==> config.mk <==
export PLATFORM = ihp-sg13g2
export DESIGN_NAME = fir_mem_responder
export DESIGN_NICKNAME = d
export VERILOG_FILES = /design/src/rtl/fir_pkg.sv /design/src/rtl/fir_coef_loader.sv /design/src/rtl/fir_mem_responder.sv
export SDC_FILE = /design/constraint.sdc
export NUM_CORES = 1
export LEC_CHECK = 0
export BUFFER_PORTS_ARGS = -buffer_cell sg13g2_buf_2
export CAP_MARGIN = 20
export CORE_MARGIN = 20
export CORE_UTILIZATION = 45
export DETAILED_ROUTE_END_ITERATION = 10
export GPL_TIMING_DRIVEN = 1
export SYNTH_ARGS = -nofsm -noshare
export SYNTH_HDL_FRONTEND = slang
export SYNTH_SLANG_ARGS = --single-unit
==> constraint.sdc <==
create_clock -name clk -period 1.4 [get_ports clk]
set_input_delay 0.14 -clock clk [delete_from_list [all_inputs] [get_ports clk]]
set_output_delay 0.14 -clock clk [all_outputs]
set_load 0.01 [all_outputs]
==> src/rtl/fir_pkg.sv <==
// Shared FIR definitions: coefficient load states and
// memory sizing helpers used by datapath and responder.
package fir_pkg;

  typedef enum logic [1:0] {
    EMPTY   = 2'd0,
    LOADING = 2'd1,
    READY   = 2'd2
  } load_state_t;

  function automatic int sampleDepth(input int n);
    return n - 1;
  endfunction

  function automatic int coeffCount(input int n);
    return (n + 1) / 2;
  endfunction

endpackage

==> src/rtl/fir_coef_loader.sv <==
// Coefficient load state machine: accepts host beats,
// fills the coefficient store and flags malformed loads.
module fir_coef_loader
  import fir_pkg::*;
#(
  parameter int CoeffWidth = 12,
  parameter int CoeffCount = 5
) (
  input  logic clk,
  input  logic resetN,
  input  logic valid,
  input  logic [CoeffWidth-1:0] data,
  input  logic last,
  output logic [CoeffCount-1:0][CoeffWidth-1:0] entries,
  output load_state_t state,
  output logic loadErr
);

  localparam int CntW = $clog2(CoeffCount + 1);
  localparam logic [CntW-1:0] CntMax = CntW'(CoeffCount);

  logic [CntW-1:0] count;
  logic [CntW-1:0] idx;
  logic [CntW-1:0] nxt;
  logic restart;
  logic full;

  // EMPTY and READY both start a fresh load at entry 0
  assign restart = (state != LOADING);
  assign idx = restart ? '0 : count;
  assign full = !restart && (count == CntMax);
  assign nxt = idx + 1'b1;

  always_ff @(posedge clk or negedge resetN) begin
    if (!resetN) begin
      state   <= EMPTY;
      count   <= '0;
      entries <= '0;
      loadErr <= 1'b0;
    end else if (valid) begin
      if (full) begin
        state   <= EMPTY;
        count   <= '0;
        loadErr <= 1'b1;
      end else begin
        entries[idx] <= data;
        if (last) begin
          count <= '0;
          if (nxt == CntMax) begin
            state <= READY;
          end else begin
            state   <= EMPTY;
            loadErr <= 1'b1;
          end
        end else begin
          state <= LOADING;
          count <= nxt;
        end
      end
    end
  end

endmodule

==> src/rtl/fir_mem_responder.sv <==
// Sample RAM and coefficient store behind the FIR datapath.
// FIR_MEM_CHECK_EN enables the addrErr/collErr checkers.
module fir_mem_responder
  import fir_pkg::*;
#(
  parameter int NrOfTaps        = 10,
  parameter int SampleWidth     = 8,
  parameter int CoeffWidth      = 12,
  parameter int AddrsWidth      = 4,
  parameter int CoeffAddrsWidth = 3
) (
  input  logic clk,
  input  logic resetN,
  input  logic rwN1,
  input  logic rwN2,
  input  logic [AddrsWidth-1:0] sampleAddrs1,
  input  logic [AddrsWidth-1:0] sampleAddrs2,
  input  logic [SampleWidth-1:0] dataIn,
  output logic [SampleWidth-1:0] dataOut1,
  output logic [SampleWidth-1:0] dataOut2,
  input  logic read,
  input  logic [CoeffAddrsWidth-1:0] coeffAddrs,
  output logic [CoeffWidth-1:0] coeff,
  input  logic coefLoadValid,
  output logic coefLoadReady,
  input  logic [CoeffWidth-1:0] coefLoadData,
  input  logic coefLoadLast,
  output logic coeffValid,
  output logic loadErr,
  output logic addrErr,
  output logic collErr
);

  localparam int Depth = sampleDepth(NrOfTaps);
  localparam int CoeffCount = coeffCount(NrOfTaps);
  localparam logic [AddrsWidth-1:0] MaxAddr =
    AddrsWidth'(Depth - 1);
  localparam logic [CoeffAddrsWidth:0] CoefLim =
    (CoeffAddrsWidth + 1)'(CoeffCount);

  logic [SampleWidth-1:0] mem [Depth];
  logic [CoeffCount-1:0][CoeffWidth-1:0] entries;
  load_state_t state;
  logic in1, in2, cIn, ready;
  logic [CoeffWidth-1:0] coeffRd;
  logic [CoeffWidth-1:0] hold;

  assign in1 = (sampleAddrs1 <= MaxAddr);
  assign in2 = (sampleAddrs2 <= MaxAddr);
  assign cIn = ({1'b0, coeffAddrs} < CoefLim);
  assign ready = (state == READY);

  assign dataOut1 = in1 ? mem[sampleAddrs1] : '0;
  assign dataOut2 = in2 ? mem[sampleAddrs2] : '0;

  // port 1 is written last so it wins a same-address clash
  always_ff @(posedge clk or negedge resetN) begin
    if (!resetN) begin
      for (int i = 0; i < Depth; i++) mem[i] <= '0;
    end else begin
      if (!rwN2 && in2) mem[sampleAddrs2] <= dataIn;
      if (!rwN1 && in1) mem[sampleAddrs1] <= dataIn;
    end
  end

  fir_coef_loader #(
    .CoeffWidth(CoeffWidth),
    .CoeffCount(CoeffCount)
  ) u_loader (
    .clk(clk),
    .resetN(resetN),
    .valid(coefLoadValid),
    .data(coefLoadData),
    .last(coefLoadLast),
    .entries(entries),
    .state(state),
    .loadErr(loadErr)
  );

  assign coefLoadReady = 1'b1;
  assign coeffValid = ready;

  assign coeffRd = (ready && cIn) ? entries[coeffAddrs] : '0;
  assign coeff = read ? coeffRd : hold;

  always_ff @(posedge clk or negedge resetN) begin
    if (!resetN) hold <= '0;
    else if (read) hold <= coeffRd;
  end

`ifdef FIR_MEM_CHECK_EN
  always_ff @(posedge clk or negedge resetN) begin
    if (!resetN) begin
      addrErr <= 1'b0;
      collErr <= 1'b0;
    end else begin
      if (!in1 || !in2 || (read && !cIn))
        addrErr <= 1'b1;
      if ((!rwN1 && !rwN2 &&
           sampleAddrs1 == sampleAddrs2) ||
          (read && !ready))
        collErr <= 1'b1;
    end
  end
`else
  assign addrErr = 1'b0;
  assign collErr = 1'b0;
`endif

endmodule

==> results of run 1 <==
## cell families (layout without fill, tap and decap cells)
kind of cell | Yosys count | after routing | share of synthesized area [%]
simple gates | 74 | 74 | 4.991
buf+inv | 83 | 271 | 5.844
other cells | 2 | 3 | 0.1034
compound gates | 111 | 111 | 7.911
mux | 209 | 209 | 28.78
flops | 150 | 150 | 52.37
## stage by stage
| stage | instances | power, mW | instance area [um2] |
|---|---|---|---|
| 6_report | 818 | 14.25 | 16760 |
| 5_1_grt | 818 | 14.74 | 16760 |
| 4_1_cts | 810 | 14.30 | 16700 |
| 3_5_place_dp | 724 | 9.349 | 14740 |
| 3_3_place_gp | 724 | 9.276 | 14740 |
| 2_1_floorplan | 630 | 8.822 | 14040 |
## placed cells by master, fill, tap and decap left out, drive strengths merged
master / instances
dfrbpq: 150
tiehi: 1
nor4: 2
nor2b: 14
nand2: 8
and2: 4
nor3: 7
nand2b: 12
buf: 219
and4: 2
o21ai: 27
tielo: 2
nor2: 12
inv: 30
nand3: 9
or2: 1
a22oi: 56
mux4: 12
mux2: 197
nand4: 2
a21o: 1
a21oi: 27
nand3b: 1
dlygate4sd3: 22
## path summary, 6_finish.rpt
path                       cells after the start  slack (ns)                          endpoint                           from
setup / recovery                               7       -0.06                          coeff[1]  u_loader.state[0]$_DFFE_PN0P_
hold / removal                                 2        0.04     u_loader.state[0]$_DFFE_PN0P_                  coefLoadValid
setup reg to reg                               5        0.10  u_loader.entries[49]$_DFFE_PN0P_  u_loader.state[0]$_DFFE_PN0P_
hold reg to reg                                2        0.31      u_loader.loadErr$_DFFE_PN0P_   u_loader.loadErr$_DFFE_PN0P_
max in group asynchronous                      3        0.90                 hold[6]$_DFF_PN0_                         resetN
min in group asynchronous                      2        0.17                 mem[55]$_DFF_PN0_                         resetN
## cell type report
type	count	area share [%]
clock buffer	49	8.973
clock inverter	10	0.3247
inverter	20	0.6494
multi-input combinational	394	34.94
sequential	150	43.86
tie	3	0.1299
timing repair buffer	192	11.13
## sequential cells by signal (all words and copies together) (netlist names)
register and cells:
mem 72, u_loader.entries 60, hold 12, u_loader.count 3
u_loader.state 2, u_loader.loadErr 1
## per-layer routing
layer   wire [um]  global-route usage [%]  vias up
Metal1          -                       -     2785
Metal2      13910                   18.85     2565
Metal3      12310                   12.44      109
Metal4        724                       0        4
Metal5         16                       0        -
## worst max-delay path, stage by stage, from the launching register on
cell	delay, ns
dfrbpq_2	0.18
nand3b_1	0.16
nor4_2	0.12
buf_2	0.14
buf_8	0.09
a22oi_1	0.06
o21ai_1	0.08
buf_2	0.12
## power breakdown
group	switching [mW]	internal, mW
Clock	1.49	3.41
Combinational	0.635	1.10
Sequential	0.450	7.17
Total	2.57	11.7
## what timing repair did
item / 4_1_cts / 5_1_grt
endpoints found under the hold margin: 59 / 0
endpoints found under the setup margin: 11 / 11
setup buffers: 5 / 8
pin swaps: 3 / 6
hold buffers: 22 / 0
resized for setup: 2 / 1
==> reports/metrics.csv, run 1 <==
stage;metric;value;unit
detailed_routing;Routed Antenna Nets;0;
critical_path;crit-path max FO;8;
place;dpl hpwl;19850;um
floorplan;Tapcells;0;
detailed_routing;routed vias/inst;6.678;
critical_path;Worst Path Required;1.26;ns
clock_network;Root Driver;buf_8;
finish;fill count;1585;
clock_network;CTS tree;built;
synthesis;Synth Instances;629;
detailed_routing;Routed wire per std cell;32.96;um
run_status;status;complete, but fails checks;
detailed_routing;DR pass1 iterations;4;
finish;share of layout cells above drive strength 1;19.80;%
synthesis;top post-synthesis cells by area;dfrbpq_1 52%, mux2_1 25%, a22oi_1 4.3%;
clock_network;Max clock buf depth;3;
critical_path;Worst setup SP type;register;
timing;Clock Skew;0.003597;ns
synthesis;syn avg cell area;22.31;um2
floorplan;I/O pin cnt;71;
synthesis;synth unique cells;32;
timing;fin. max-slew vios;0;
critical_path;critical path class;reg2out;
synthesis;synthesized cell area;14030;um2
timing;worst-margin pin slew;0.4448;ns
grt;largest net degree at the start of global routing;17;
detailed_routing;# DRC;0;
floorplan;Die Ht;216.6;um
synthesis;Seq/Total Area, Yosys;52.37;%
floorplan;Initial Util;45.82;%
grt;total congestion overflow;0;
synthesis;most instantiated library cell after synthesis;mux2_1;
timing;max-fanout violation count;1;
clock_network;clock sinks;150;
synthesis;Synth Register Bits;150;
detailed_routing;Total Wirelength;26960;um
finish;Util after Layout;54.73;%
grt;first-pass GRT wire length;41810;um
timing;Final Hold Viols;0;
place;Place WS;0.1087;ns
run_status;failing checks;fanout limit, setup timing;
synthesis;commonest register cell after synthesis;dfrbpq_1;
finish;area grow syn2layout;19.44;%
clock_network;Clock Pin Slew Worst Setup and Hold Paths;0.02;ns
timing;count of endpoints failing setup in the final report;10;
clock_network;worst-skew pair later-pin latency;0.37;ns
floorplan;Core ar.;30630;um2
timing;crit share post-route;104.0;%
critical_path;crit path DAT;1.32;ns
grt;initial antenna violation count;0;
timing;Setup TNS;-0.3047;ns
finish;# diodes;0;
floorplan;full die area;46920;um2
floorplan;Die W;216.6;um
synthesis;synth cell count leaders;193 x mux2_1, 150 x dfrbpq_1, 56 x a22oi_1, 27 x a21oi_1, 27 x o21ai_1;
synthesis;top cell type by total area after synthesis;dfrbpq_1;
clock_network;CTS Buf Count;49;
timing;RSZ-0062 raised after global routing;true;
flow_run;Max Cap Viol;0;
finish;sequential cell area;7352;um2
place;IO Port Bufs;67;
place;GPL Wtd Cong;0.5261;
timing;fin crit period;1.456;ns
timing;Max Freq;0.6869;GHz
synthesis;Yosys warnings;1;
power_and_ir_drop;pwr dens;849.9;nW/um2
timing;worst hold slack;0.04126;ns
clock_network;H-tree depth;5;
floorplan;row count;46;
synthesis;top cell type's share of synthesized area;52.37;%
grt;number of global-route vias before repair;5931;
power_and_ir_drop;Lkg Pwr;1001;nW
hold_path;min-delay worst type;in2reg;
grt;total track usage;7.650;%
timing;Slew Limit Headroom;82.26;%
finish;multi-input logic area;5857;um2
timing;final worst setup slack;-0.05576;ns
detailed_routing;DR iter-0 viols;163;
power_and_ir_drop;Peak VDD IR;9059;uV
critical_path;Worst setup EP type;output port;
detailed_routing;Vias;5463;
finish;fin nets;848;
Power figures use the tool's default switching activity.
==> run 2, diff against run 1 <==
--- a/config.mk
+++ b/config.mk
@@ -8,9 +8,11 @@
 export BUFFER_PORTS_ARGS = -buffer_cell sg13g2_buf_2
 export CAP_MARGIN = 20
 export CORE_MARGIN = 20
-export CORE_UTILIZATION = 45
+export CORE_UTILIZATION = 59
 export DETAILED_ROUTE_END_ITERATION = 10
 export GPL_TIMING_DRIVEN = 1
+export PLACE_DENSITY = 0.82
+export SKIP_LAST_GASP = 1
 export SYNTH_ARGS = -nofsm -noshare
 export SYNTH_HDL_FRONTEND = slang
 export SYNTH_SLANG_ARGS = --single-unit
==> reports/metrics.csv, run 2 (synthesis results as in run 1) <==
stage;metric;value;unit;change
detailed_routing;Vias;5823;;+6.6%
critical_path;FF-to-FF setup slack;-0.05;ns;-0.15 ns
power_and_ir_drop;Power Internal;11.68;mW;about the same
critical_path;reg2reg end;hold[3]$_DFF_PN0_;;
power_and_ir_drop;Peak VDD IR;9846;uV;+8.7%
clock_network;Max clock buf depth;3;;unchanged
detailed_routing;Routed wire per std cell;34.77;um;+5.5%
detailed_routing;Routed Antenna Nets;0;;unchanged
place;GPL Wtd Cong;0.5012;;-4.7%
detailed_routing;DR iter-0 viols;318;;+95%
critical_path;slowest CP cell;nand3b_1;;
finish;Final Cell Area;16810;um2;+0.28%
grt;first-pass GRT wire length;43610;um;+4.3%
timing;Clock Skew;0.004569;ns;+0.0009719 ns
run_status;failing checks;fanout limit, setup timing;;
critical_path;Worst setup EP type;output port;;
grt;largest net degree at the start of global routing;17;;unchanged
critical_path;Worst setup SP type;register;;
hold_path;hold path endpoint;u_loader.entries[24]$_DFFE_PN0P_;;
floorplan;Die W;194.2;um;-10%
grt;total track usage;10.16;%;+2.5 points
finish;Largest Register;mem;;
finish;sequential cell area;7352;um2;unchanged
grt;number of global-route vias before repair;6071;;+2.4%
critical_path;Crit path max-delay family;simple AND/OR/NAND/NOR gates;;
floorplan;Core ar.;23220;um2;-24%
floorplan;full die area;37730;um2;-20%
clock_network;Clock Pin Slew Worst Setup and Hold Paths;0.03;ns;about the same
critical_path;crit-path max FO;3;;-5
clock_network;Root Driver;buf_8;;
floorplan;Tapcells;0;;unchanged
clock_network;CTS tree;built;;
place;DP Cell Count;734;;+1.4%
timing;max-fanout violation count;1;;unchanged
clock_network;worst-skew pair later-pin latency;0.37;ns;about the same
finish;max reg flops;72;;unchanged
power_and_ir_drop;sw power;2.716;mW;+5.7%
clock_network;clock sinks;150;;unchanged
critical_path;critical path class;reg2out;;
finish;most frequent cells in the layout;193 x mux2_1, 148 x dfrbpq_1, 93 x buf_2;;
timing;Max Freq;0.6647;GHz;-3.2%
timing;final worst setup slack;-0.1045;ns;-0.04873 ns
timing;worst hold slack;0.009563;ns;-0.03170 ns
critical_path;Crit Reg-Reg Startpoint;u_loader.state[0]$_DFFE_PN0P_;;
power_and_ir_drop;clock share of power;34.3;%;about the same
power_and_ir_drop;Switching Fraction;18.87;%;+0.82 points
finish;Util after Layout;72.38;%;+18 points
critical_path;crit path DAT;1.36;ns;+0.04 ns
finish;commonest non-fill, non-tap cell in the layout;mux2_1;;
place;IO Port Bufs;67;;unchanged
hold_path;min-delay worst type;in2reg;;
critical_path;Worst Path Required;1.26;ns;about the same
power_and_ir_drop;Logic pwr share;12.4;%;+0.2 points
finish;share of layout cells above drive strength 1;19.69;%;-0.12 points
timing;fin. max-slew vios;0;;unchanged
finish;# diodes;0;;unchanged
grt;total congestion overflow;0;;unchanged
power_and_ir_drop;Tot Pwr;14.39;mW;+1.0%
critical_path;Slowest Stage Delay on Critical Path;0.20;ns;+0.02 ns
floorplan;Initial Util;60.43;%;+15 points
clock_network;CTS Buf Count;49;;unchanged
timing;crit share post-route;107.5;%;+3.5 points
critical_path;critical path buffer and inverter count;2;;-1
place;dpl cell area;14800;um2;+0.43%
power_and_ir_drop;Seq pwr share;53.3;%;-0.2 points
timing;worst-margin pin slew;0.2612;ns;-0.1836 ns
critical_path;CP most frequent cell;buf_2;;
grt;initial antenna violation count;0;;unchanged
place;dpl hpwl;19920;um;+0.34%
floorplan;row count;40;;-13%
detailed_routing;wire length on Metal3;12520;um;+1.7%
clock_network;H-tree depth;5;;unchanged
finish;Top Registers;mem: 72 flops, u_loader.entries: 60 flops, hold: 12 flops;;
run_status;status;complete, but fails checks;;
critical_path;R2R cell count;12;;+7
detailed_routing;Highest Signal Layer;Metal5;;
power_and_ir_drop;Lkg Pwr;555.2;nW;-45%
detailed_routing;Metal2 Wirelength;14790;um;+6.3%
hold_path;worst hold start;coefLoadData[0];;
timing;fin crit period;1.504;ns;+0.04873 ns
timing;RSZ-0062 raised after global routing;true;;
floorplan;Die Ht;194.2;um;-10%
timing;Final Hold Viols;0;;unchanged
flow_run;Max Cap Viol;0;;unchanged
timing;count of endpoints failing setup in the final report;12;;+2
finish;multi-input logic area;5857;um2;unchanged
finish;final cell count without fillers;828;;+1.2%
hold_path;Hold Path Cell Cnt;2;;unchanged
detailed_routing;routed vias/inst;7.033;;+5.3%
critical_path;CP cell instances;nand3b_1 > nor4_2 > buf_2 > a22oi_1 > o21ai_1 > buf_2;;
finish;area grow syn2layout;19.78;%;
finish;fill count;902;;-43%
detailed_routing;# DRC;0;;unchanged
timing;Slew Limit Headroom;89.58;%;+7.3 points
detailed_routing;Metal4 wire len;1482;um;+100%
power_and_ir_drop;pwr dens;856.2;nW/um2;+0.75%
detailed_routing;Total Wirelength;28790;um;+6.8%
floorplan;I/O pin cnt;71;;unchanged
detailed_routing;DR pass1 iterations;4;;unchanged
finish;fin nets;858;;+1.2%
[run 2: cell count changes in the layout (fill, tap and decap cells not counted)]
cell / delta
buf_1: +12
dlygate4sd3_1: -3
buf_2: +1
[run 2: power by group through the flow]
stage | clock (mW) | combinational [mW] | sequential, mW
floorplan | 0 | 1.34 | 7.48
global placement | 0 | 1.64 | 7.62
detailed placement | 0 | 1.70 | 7.67
CTS | 4.92 | 1.76 | 7.64
global route | 5.14 | 1.92 | 7.74
finish | 4.94 | 1.79 | 7.67
[run 2: final cells by class]
| type | instances | area share [%] |
|---|---|---|
| Tie cell | 3 | 0.1295 |
| Timing Repair Buffer | 202 | 11.38 |
| Clock inverter | 10 | 0.3238 |
| Clock buffer | 49 | 8.948 |
| Multi-Input combinational cell | 394 | 34.84 |
| Inverter | 20 | 0.6476 |
| Sequential cell | 150 | 43.73 |
[run 2: stage by stage]
stage / TNS, ns / setup WS, ns
finish: -0.9418 / -0.1045
global route: -1.709 / -0.1939
CTS: -0.8380 / -0.1094
detailed placement: 0 / 0.1141
global placement: 0 / 0.1853
floorplan: 0 / 0.3833
[run 2: worst max path at each step]
stage,from,end,slack [ns],depth (start not counted)
2_1_floorplan,u_loader.count[2]$_DFFE_PN0P_,u_loader.entries[38]$_DFFE_PN0P_,0.38,6
3_3_place_gp,sampleAddrs1[1],dataOut1[5],0.19,7
3_5_place_dp,u_loader.state[1]$_DFFE_PN0P_,coeff[3],0.11,6
4_1_cts,u_loader.state[0]$_DFFE_PN0P_,coeff[3],-0.11,6
5_1_grt,u_loader.state[0]$_DFFE_PN0P_,coeff[0],-0.19,6
6_report,u_loader.state[0]$_DFFE_PN0P_,coeff[0],-0.10,6
[run 2: repair_timing]
item,4_1_cts,5_1_grt
endpoints found under the setup margin,11,12
endpoints found under the hold margin,40,1
gates resized for setup,3,3
hold buffers,18,1
pin swaps,5,3
setup buffers,12,6
[run 2: per-layer routing]
layer,global-route usage (%),up-vias
Metal1,-,2817
Metal2,25.02,2764
Metal3,15.96,240
Metal4,0.7062,2
Metal5,0,-
